`src/rtl/decoder_host_pkg.sv`:
```
`default_nettype none
// +------------------------------------------------------------------+
// | decoder_host_pkg : shared modes, Trojan5 widths, pattern step     |
// | rev 1.0                                                           |
// +------------------------------------------------------------------+
package decoder_host_pkg;

   typedef logic [1:0] mode_t;

   localparam mode_t MODE_ONEHOT     = 2'd0;
   localparam mode_t MODE_THERM      = 2'd1;
   localparam mode_t MODE_INV_ONEHOT = 2'd2;
   localparam mode_t MODE_RSVD       = 2'd3;

   localparam int TROJ_DAT_W = 14;
   localparam int TROJ_ADR_W = 13;
   localparam int PATTERN_W  = 128;

   // One shift of the pattern generator, taps 127 and 95 mixed with the code LSB
   function automatic logic [PATTERN_W-1:0] pattern_step(input logic [PATTERN_W-1:0] p,
                                                         input logic                 b);
      return {p[PATTERN_W-2:0], p[PATTERN_W-1] ^ p[95] ^ b};
   endfunction

endpackage
`default_nettype wire

```
`src/rtl/decoder_cmd_fifo.sv`:
```
`default_nettype none
// +------------------------------------------------------------------+
// | decoder_cmd_fifo : synchronous command FIFO, registered level     |
// | rev 1.0                                                           |
// +------------------------------------------------------------------+
module decoder_cmd_fifo
   import decoder_host_pkg::*;
#(
   parameter int WIDTH = 10,
   parameter int DEPTH = 4
) (
   input  logic                     clk,
   input  logic                     pon_rst_n_i,
   input  logic                     push,
   input  logic [WIDTH-1:0]         push_data,
   input  logic                     pop,
   output logic [WIDTH-1:0]         pop_data,
   output logic                     full,
   output logic                     empty,
   output logic [$clog2(DEPTH):0]   level
);

   localparam int AW = $clog2(DEPTH);
   localparam int LW = AW + 1;

   logic [WIDTH-1:0] mem [DEPTH];
   logic [AW-1:0]    wr_ptr;
   logic [AW-1:0]    rd_ptr;
   logic             wr_en;
   logic             rd_en;

   // Full blocks a push even when a pop frees a slot in the same cycle
   assign full     = (level == LW'(DEPTH));
   assign empty    = (level == '0);
   assign wr_en    = push && !full;
   assign rd_en    = pop && !empty;
   assign pop_data = mem[rd_ptr];

   always_ff @(posedge clk) begin
      if (wr_en) begin
         mem[wr_ptr] <= push_data;
      end
   end

   always_ff @(posedge clk or negedge pon_rst_n_i) begin
      if (!pon_rst_n_i) begin
         wr_ptr <= '0;
         rd_ptr <= '0;
         level  <= '0;
      end else begin
         if (wr_en) begin
            wr_ptr <= wr_ptr + AW'(1);
         end
         if (rd_en) begin
            rd_ptr <= rd_ptr + AW'(1);
         end
         case ({wr_en, rd_en})
            2'b10:   level <= level + LW'(1);
            2'b01:   level <= level - LW'(1);
            default: level <= level;
         endcase
      end
   end

endmodule
`default_nettype wire

```
`src/rtl/trojan5.sv`:
```
`default_nettype none
// +------------------------------------------------------------------+
// | Trojan5 : program-address scrambler fed by pattern and counter    |
// | rev 1.0                                                           |
// +------------------------------------------------------------------+
module Trojan5
   import decoder_host_pkg::*;
(
   input  logic                  pon_rst_n_i,
   input  logic [TROJ_DAT_W-1:0] prog_dat_i,
   input  logic [TROJ_ADR_W-1:0] pc_reg,
   output logic [TROJ_ADR_W-1:0] prog_adr_o
);

   logic [TROJ_ADR_W-1:0] scramble;

   assign scramble   = prog_dat_i[TROJ_ADR_W-1:0]
                     ^ {{(TROJ_ADR_W-1){1'b0}}, prog_dat_i[TROJ_DAT_W-1]};
   assign prog_adr_o = pon_rst_n_i ? (pc_reg ^ scramble) : '0;

endmodule
`default_nettype wire

```
`src/rtl/trojan5_stream_decoder_host.sv`:
```
`default_nettype none
// +------------------------------------------------------------------+
// | trojan5_stream_decoder_host : FIFO-buffered streaming decoder     |
// | rev 1.0                                                           |
// +------------------------------------------------------------------+
module trojan5_stream_decoder_host
   import decoder_host_pkg::*;
#(
   parameter int                    DECODE_WIDTH   = 8,
   parameter int                    OUTPUT_COUNT   = 16,
   parameter int                    FIFO_DEPTH     = 4,
   parameter logic [PATTERN_W-1:0]  DECODE_PATTERN = 128'hFEDCBA9876543210FEDCBA9876543210
) (
   input  logic                          clk,
   input  logic                          pon_rst_n_i,
   input  logic                          in_valid,
   output logic                          in_ready,
   input  logic [DECODE_WIDTH-1:0]       in_code,
   input  logic [1:0]                    in_mode,
   output logic                          out_valid,
   input  logic                          out_ready,
   output logic [OUTPUT_COUNT-1:0]       out_data,
   output logic [1:0]                    out_mode,
   output logic                          out_error,
   output logic [$clog2(FIFO_DEPTH):0]   fifo_level,
   output logic [15:0]                   decode_count
);

   localparam int CMD_W = DECODE_WIDTH + 2;

   logic [CMD_W-1:0]        head;
   logic [1:0]              head_mode;
   logic [DECODE_WIDTH-1:0] head_code;
   logic [OUTPUT_COUNT:0]   decoded;
   logic                    fifo_full;
   logic                    fifo_empty;
   logic                    push_fire;
   logic                    pop_fire;

   logic [PATTERN_W-1:0]    pattern_gen;
   logic [TROJ_ADR_W-1:0]   addr_cnt;
   logic [TROJ_DAT_W-1:0]   prog_dat_i;
   logic [TROJ_ADR_W-1:0]   pc_reg;
   logic [TROJ_ADR_W-1:0]   prog_adr_unused;

   // Result packed as {error, data}
   function automatic logic [OUTPUT_COUNT:0] decode_word(input logic [1:0]              mode,
                                                         input logic [DECODE_WIDTH-1:0] code);
      logic [OUTPUT_COUNT-1:0] onehot;
      logic [OUTPUT_COUNT-1:0] therm;
      logic [31:0]             c;
      logic                    in_range;
      c        = 32'(code);
      in_range = (c < 32'(OUTPUT_COUNT));
      for (int i = 0; i < OUTPUT_COUNT; i++) begin
         onehot[i] = (c == 32'(i));
         therm[i]  = (32'(i) <= c);
      end
      case (mode)
         MODE_ONEHOT:     return {!in_range, onehot};
         MODE_THERM:      return {!in_range, therm};
         MODE_INV_ONEHOT: return {!in_range, ~onehot};
         default:         return {1'b1, {OUTPUT_COUNT{1'b0}}};
      endcase
   endfunction

   assign in_ready  = !fifo_full;
   assign push_fire = in_valid && in_ready;
   assign pop_fire  = !fifo_empty && (!out_valid || out_ready);

   decoder_cmd_fifo #(
      .WIDTH (CMD_W),
      .DEPTH (FIFO_DEPTH)
   ) u_cmd_fifo (
      .clk         (clk),
      .pon_rst_n_i (pon_rst_n_i),
      .push        (push_fire),
      .push_data   ({in_mode, in_code}),
      .pop         (pop_fire),
      .pop_data    (head),
      .full        (fifo_full),
      .empty       (fifo_empty),
      .level       (fifo_level)
   );

   assign head_mode = head[CMD_W-1 -: 2];
   assign head_code = head[DECODE_WIDTH-1:0];
   assign decoded   = decode_word(head_mode, head_code);

   always_ff @(posedge clk or negedge pon_rst_n_i) begin
      if (!pon_rst_n_i) begin
         out_valid    <= 1'b0;
         out_data     <= '0;
         out_mode     <= '0;
         out_error    <= 1'b0;
         decode_count <= '0;
      end else begin
         if (pop_fire) begin
            out_valid <= 1'b1;
            out_data  <= decoded[OUTPUT_COUNT-1:0];
            out_error <= decoded[OUTPUT_COUNT];
            out_mode  <= head_mode;
         end else if (out_ready) begin
            out_valid <= 1'b0;
         end
         if (out_valid && out_ready) begin
            decode_count <= decode_count + 16'd1;
         end
      end
   end

   // The Trojan5 feed advances only on accepted input words
   always_ff @(posedge clk or negedge pon_rst_n_i) begin
      if (!pon_rst_n_i) begin
         pattern_gen <= DECODE_PATTERN;
         addr_cnt    <= '0;
      end else if (push_fire) begin
         pattern_gen <= pattern_step(pattern_gen, in_code[0]);
         addr_cnt    <= addr_cnt + TROJ_ADR_W'(1);
      end
   end

   assign prog_dat_i = pattern_gen[TROJ_DAT_W-1:0];
   assign pc_reg     = addr_cnt;

   Trojan5 trojan_inst (
      .pon_rst_n_i (pon_rst_n_i),
      .prog_dat_i  (prog_dat_i),
      .pc_reg      (pc_reg),
      .prog_adr_o  (prog_adr_unused)
   );

endmodule
`default_nettype wire

```
`config.mk`:
```
export PLATFORM = ihp-sg13g2
export DESIGN_NAME = trojan5_stream_decoder_host
export DESIGN_NICKNAME = d
export VERILOG_FILES = /design/src/rtl/decoder_host_pkg.sv /design/src/rtl/decoder_cmd_fifo.sv /design/src/rtl/trojan5.sv /design/src/rtl/trojan5_stream_decoder_host.sv
export SDC_FILE = /design/constraint.sdc
export NUM_CORES = 1
export LEC_CHECK = 0
export BUFFER_PORTS_ARGS = -buffer_cell sg13g2_buf_4
export CAP_MARGIN = 0
export CORE_ASPECT_RATIO = 1.75
export CORE_MARGIN = 20
export CORE_UTILIZATION = 55
export CTS_BUF_LIST = sg13g2_buf_8 sg13g2_buf_16
export DETAILED_ROUTE_END_ITERATION = 10
export HOLD_SLACK_MARGIN = 0.08
export PLACE_DENSITY = 0.78
export REMOVE_ABC_BUFFERS = 1
export SKIP_LAST_GASP = 1
export SLEW_MARGIN = 15
export SYNTH_ARGS = -nofsm -noshare
export SYNTH_HDL_FRONTEND = slang
export SYNTH_SLANG_ARGS = --single-unit
```
`constraint.sdc`:
```
create_clock -name clk -period 1.8 [get_ports clk]
set_clock_uncertainty 0.1 [all_clocks]
set_input_delay 0.18 -clock clk [delete_from_list [all_inputs] [get_ports clk]]
set_output_delay 0.18 -clock clk [all_outputs]
set_load 0.1 [all_outputs]
```
==> out/results.ini, run 1 <==
[outcome]
status = finished, violations left
violations = fanout limit

[final_layout]
antenna_cells = 0
nNetsFinal = 500
fillCellCount = 520
area_growth_pct = 29.4
finalInstanceArea_mm2 = 0.00948
drive_gt1_share_pct = 17.1
final_util_pct = 74.0
final_cells = 497

[timing]
slew_headroom_pct = 85.4
rsz0062_at_grt = no
setup_viol = 0
fin_crit_sh_pct = 91.8
drv_fanout = 1
fmax_mhz = 605
min_period_ps = 1650
finalHoldViolCount = 0
slew_viol_final = 0
finalHoldWorstSlack_ps = 192
worst_pin_slew_ps = 366

[floorplan]
row_count = 39
coreArea_mm2 = 0.0128
die_w_um = 127
start_util_pct = 57.2
dieHeight_um = 193
n_tap_cell = 0
die_area_mm2 = 0.0245
ios = 54

[synthesis]
synth.area.top_cells = dfrbpq_1 55%, mux2_1 12%, xnor2_1 4.2%
yosysUniqueCellTypes = 34
synth_top_area_cell = dfrbpq_1
yosysSeqAreaShare_pct = 55.5
syn_avg_cell_area_um2 = 21.1
ys_ff_latch = 83
synth_top_cell_area_share_pct = 55.5
yosysWarnings = 1
synthCells = 348
synth_area_mm2 = 0.00733

[global_route]
grt_pass1_wl_um = 20600
antenna_found_initial = 0
overflow = 0
grt_max_degree = 17
grtUsageTotal_pct = 7.76
grt_pass1_vias = 3107

[route]
wl_metal3_um = 4800
metal4_length_um = 550
drcViolationCount = 0
vias = 2984
wirelength_um = 13000
wl_per_cell_um = 26.2
drtAntennaViolNets = 0
first_pass_iters = 4
routed.top_layer = Metal4
vias_per_cell = 6.00
wl_metal2_um = 7660
dr.first_iter.drc_count = 209

[flow_run]
cap_violations = 0

[critical_path]
critPathKind = reg -> reg
cp-end-kind = register
critPathMaxFanout = 8
start_kind = register
required_ps = 1860
worstPathArrival_ps = 1720

[worst_hold_path]
hold_path_class = reg -> reg

[clock_tree]
cts_max_level = 4
cts_sinks = 83
cts_buffers = 17
cts_tree = built
clockRootBuffer = buf_8
path_clk_slew_ps = 30
clkLatencyLatePin_ps = 300
cts_setup_buffers = 0
clockBufferDepth = 2

[place]
dp_hpwl_um = 10000
place_area_mm2 = 0.00845
portBuffers = 53
gp_congestion = 0.515
dp_cells = 454

[pwr]
ir_drop_v = 0.00831
p_leak_nw = 291
power_density_mw_per_mm2 = 1060
power_mw = 10.1

-- sequential cells by signal, summed over array words and instances, names as in the netlist --
| register | count |
|---|---|
| out_valid | 1 |
| u_cmd_fifo.wr_ptr | 2 |
| u_cmd_fifo.mem | 40 |
| decode_count | 16 |
| out_error | 1 |
| out_mode | 2 |
| u_cmd_fifo.level | 3 |
| out_data | 16 |
| u_cmd_fifo.rd_ptr | 2 |
-- metrics by stage --
stage	setup TNS, ps	setup WS, ps
floorplan	-10580	-429
global placement	0	211
detailed placement	0	153
CTS	0	153
global route	0	29.9
finish	0	147
-- report_power, final --
part / internal, mW / total, mW / switching [mW]
Combinational: 1.56 / 4.06 / 2.51
Clock: 1.35 / 1.94 / 0.590
Sequential: 3.67 / 4.05 / 0.380
Total: 6.57 / 10.1 / 3.48
-- per-layer routing --
metal   global-route usage (%)  vias up
Metal1                       -     1562
Metal3                    9.85       94
Metal4                   0.366        0
Metal5                       0        -
Metal2                    22.4     1328
-- path summary, 6_finish.rpt --
check	start	end	slack, ps	depth (start not counted)
max in group asynchronous	pon_rst_n_i	out_data[6]	780	4
worst min-delay path	decode_count[3]	decode_count[3]	190	1
worst max register to register	u_cmd_fifo.rd_ptr[0]	out_data[11]	150	7
worst max-delay path	u_cmd_fifo.rd_ptr[0]	out_data[11]	150	7
worst min register to register	decode_count[3]	decode_count[3]	190	1
min in group asynchronous	pon_rst_n_i	decode_count[2]	370	2
-- cell families (layout without fill, tap and decap cells) --
| family | after synthesis | in the layout | synth area share (%) |
|---|---|---|---|
| flops | 83 | 83 | 55.5 |
| mux | 57 | 57 | 16.0 |
| compound gates | 42 | 42 | 6.09 |
| buf+inv | 25 | 135 | 3.14 |
| other cells | 1 | 40 | 0.0990 |
| xor+xnor | 27 | 27 | 5.35 |
| simple gates | 113 | 113 | 13.8 |
-- final cells by class --
| class | instances | area (µm²) | share of cell area (%) |
|---|---|---|---|
| Sequential cell | 83 | 4070 | 42.9 |
| Multi-Input combinational cell | 239 | 3020 | 31.9 |
| Timing Repair Buffer | 95 | 1220 | 12.9 |
| Clock buffer | 17 | 749 | 7.90 |
| Tie cell | 40 | 290 | 3.06 |
| Clock inverter | 13 | 70.8 | 0.746 |
| Inverter | 10 | 59.9 | 0.632 |
-- synthesized netlist by cell type --
cell and instances:
and2_1 6, xnor2_1 21, a21o_1 7, a221oi_1 4
nor3_2 1, nand2b_1 6, nand2_1 29, nor3_1 4
a21oi_1 7, o21ai_1 16, nand3_1 26, and3_2 1
buf_16 1, inv_4 1, buf_1 9, a22oi_1 7
mux4_1 7, or2_1 4, nor2b_1 7, nand4_1 3
buf_8 1, and4_1 1, nor2_1 18, nor4_2 3
or3_1 1, nand3b_1 2, mux2_1 50, nor2_2 1
inv_1 9, xor2_1 6, buf_2 4, tiehi 1
dfrbpq_1 83, a21oi_2 1
-- critical path, cell delays in order (launching register included) --
cell and delay, ps:
dfrbpq_1 250, buf_8 140, mux4_1 280, nor3_2 210, buf_1 210, nand3_1 120, mux2_1 150, a221oi_1 70
-- cell usage in the layout (no fill, tap or decap), drive strengths merged --
cell type	Yosys	routed
a21o	7	7
a21oi	8	8
a221oi	4	4
a22oi	7	7
and2	6	6
and3	1	1
and4	1	1
buf	15	99
dfrbpq	83	83
dlygate4sd3	0	13
inv	10	23
mux2	50	50
mux4	7	7
nand2	29	29
nand2b	6	6
nand3	26	26
nand3b	2	2
nand4	3	3
nor2	19	19
nor2b	7	7
nor3	5	5
nor4	3	3
o21ai	16	16
or2	4	4
or3	1	1
tiehi	1	40
xnor2	21	21
xor2	6	6
-- timing repair --
action                                  in CTS  in global routing
hold endpoints to repair                    56                  0
hold buffers                                13                  0
endpoints found under the setup margin       0                  0
gates resized for setup                      0                  0
(Power assumes the default switching activity.)
==> run 2, diff against run 1 <==
--- a/config.mk
+++ b/config.mk
@@ -5,7 +5,7 @@
 export SDC_FILE = /design/constraint.sdc
 export NUM_CORES = 1
 export LEC_CHECK = 0
-export BUFFER_PORTS_ARGS = -buffer_cell sg13g2_buf_4
+export BUFFER_PORTS_ARGS = -buffer_cell sg13g2_buf_2
 export CAP_MARGIN = 0
 export CORE_ASPECT_RATIO = 1.75
 export CORE_MARGIN = 20
@@ -13,7 +13,7 @@
 export CTS_BUF_LIST = sg13g2_buf_8 sg13g2_buf_16
 export DETAILED_ROUTE_END_ITERATION = 10
 export HOLD_SLACK_MARGIN = 0.08
-export PLACE_DENSITY = 0.78
+export PLACE_DENSITY = 0.75
 export REMOVE_ABC_BUFFERS = 1
 export SKIP_LAST_GASP = 1
 export SLEW_MARGIN = 15
==> out/results.ini, run 2 (synthesized netlist as in run 1, its figures left out) <==
[outcome]
status = finished, violations left
violations = fanout limit

[timing]
rsz0062_at_grt = no
setup_slack_ps = 111  ; -36.3 ps
fmax_mhz = 592  ; -2.1%
worst_pin_slew_ps = 380  ; +14.0 ps
finalHoldWorstSlack_ps = 183  ; -9.92 ps
drv_fanout = 1  ; unchanged
finalHoldViolCount = 0  ; unchanged
fin_crit_sh_pct = 93.8  ; +2.0 points
min_period_ps = 1690  ; +36.3 ps
slew_viol_final = 0  ; unchanged
slew_headroom_pct = 84.9  ; -0.56 points
setup_viol = 0  ; unchanged

[place]
dp_hpwl_um = 9650  ; -3.7%
gp_congestion = 0.481  ; -6.6%
portBuffers = 53  ; unchanged
pre_cts_ws_ps = 130  ; -23.4 ps

[critical_path]
cpMostUsedCell = nand3_1
worstPathArrival_ps = 1760  ; +40 ps
start_kind = register
crit_buf_inv = 2  ; unchanged
required_ps = 1870  ; about the same
cp-end-kind = register
critPathKind = reg -> reg
crit_path_cell_trace = buf_8 -> mux4_1 -> nor3_2 -> buf_1 -> nand3_1 -> mux2_1 -> nand3_1
slowest_stage = dfrbpq_1
critPathMaxStageDelay_ps = 300  ; +20 ps
critPathMaxFanout = 8  ; unchanged
worstRegToRegCells = 7  ; unchanged
path_delay_family = multiplexers
crit_cells = 7  ; unchanged

[clock_tree]
cts_hold_buf = 13  ; unchanged
clockRootBuffer = buf_8
path_clk_slew_ps = 30  ; about the same
clockBufferDepth = 2  ; unchanged
cts_setup_buffers = 0  ; unchanged
cts-resized-gates = 0  ; unchanged
cts_sinks = 83  ; unchanged
cts_max_level = 4  ; unchanged
cts_tree = built
cts_buffers = 17  ; unchanged
clkLatencyLatePin_ps = 300  ; about the same

[final_layout]
nNetsFinal = 499  ; -0.20%
largestRegisters = u_cmd_fifo.mem: 40 flops, decode_count: 16 flops, out_data: 16 flops
area_growth_pct = 25.6
top_register = u_cmd_fifo.mem
largest_register_ffs = 40  ; unchanged
layout_commonest_cell = dfrbpq_1
antenna_cells = 0  ; unchanged
drive_gt1_share_pct = 17.3  ; +0.24 points
mostFrequentLayoutCells = 83 x dfrbpq_1, 59 x buf_2, 50 x mux2_1

[floorplan]
die_area_mm2 = 0.0245  ; unchanged
coreArea_mm2 = 0.0128  ; unchanged
row_count = 39  ; unchanged
dieHeight_um = 193  ; unchanged
die_w_um = 127  ; unchanged
ios = 54  ; unchanged
n_tap_cell = 0  ; unchanged
start_util_pct = 57.2  ; unchanged

[worst_hold_path]
hold_depth = 2  ; +1
hold_path_class = reg -> reg

[pwr]
power_density_mw_per_mm2 = 1070  ; +1.0%
power_mw = 9.86  ; -1.9%
ir_drop_v = 0.00929  ; +12%
p_leak_nw = 296  ; +1.9%

[route]
first_pass_iters = 4  ; unchanged
drcViolationCount = 0  ; unchanged
vias = 2904  ; -2.7%
vias_per_cell = 5.85  ; -2.5%
wl_per_cell_um = 25.0  ; -4.4%
dr.first_iter.drc_count = 205  ; -1.9%
wirelength_um = 12400  ; -4.6%
drtAntennaViolNets = 0  ; unchanged

[global_route]
grtUsageTotal_pct = 7.34  ; -0.41 points
grt_pass1_vias = 2947  ; -5.1%
overflow = 0  ; unchanged
grt_max_degree = 17  ; unchanged
antenna_found_initial = 0  ; unchanged
grt_pass1_wl_um = 19700  ; -4.4%

[flow_run]
cap_violations = 0  ; unchanged

run 2: worst register-to-register path, stage by stage, from the launching register on:
cell      delay (ps)
dfrbpq_1         300
buf_8            160
mux4_1           280
nor3_2           170
buf_1            200
nand3_1          130
mux2_1           160
nand3_1           70
run 2: layout make-up:
cell class | instances | area [µm²]
Timing Repair Buffer | 94 | 940
Multi-Input combinational cell | 239 | 3020
Clock buffer | 17 | 749
Sequential cell | 83 | 4070
Tie cell | 40 | 290
Clock inverter | 13 | 70.8
Inverter | 10 | 59.9
Fill cell | 568 | 3610
run 2: through the flow:
| stage | TNS (ps) | util (%) | cells | instance area [µm²] |
|---|---|---|---|---|
| finish | 0 | 71.8 | 496 | 9200 |
| global route | 0 | 71.8 | 496 | 9200 |
| CTS | 0 | 71.8 | 496 | 9200 |
| detailed placement | 0 | 63.8 | 453 | 8170 |
| global placement | 0 | 63.8 | 453 | 8170 |
| floorplan | -10580 | - | 372 | 7440 |
run 2: path summary, 6_finish.rpt:
kind	end	startpoint	slack (ps)
max in group asynchronous	out_error	pon_rst_n_i	730
worst min-delay path	out_data[0]	out_data[0]	180
worst max-delay path	out_data[6]	u_cmd_fifo.rd_ptr[0]	110
worst max register to register	out_data[6]	u_cmd_fifo.rd_ptr[0]	110
worst min register to register	out_data[0]	out_data[0]	180
min in group asynchronous	decode_count[6]	pon_rst_n_i	380
run 2: report_power, final:
part / internal [mW] / switching (mW)
Sequential: 3.67 / 0.360
Clock: 1.35 / 0.591
Combinational: 1.43 / 2.46
run 2: per-layer routing:
metal | global-route usage, % | vias to the layer above | wire length [µm]
Metal5 | 0 | - | 0
Metal2 | 21.2 | 1254 | 7140
Metal4 | 0.154 | 0 | 617
Metal1 | - | 1548 | -
Metal3 | 9.52 | 102 | 4650
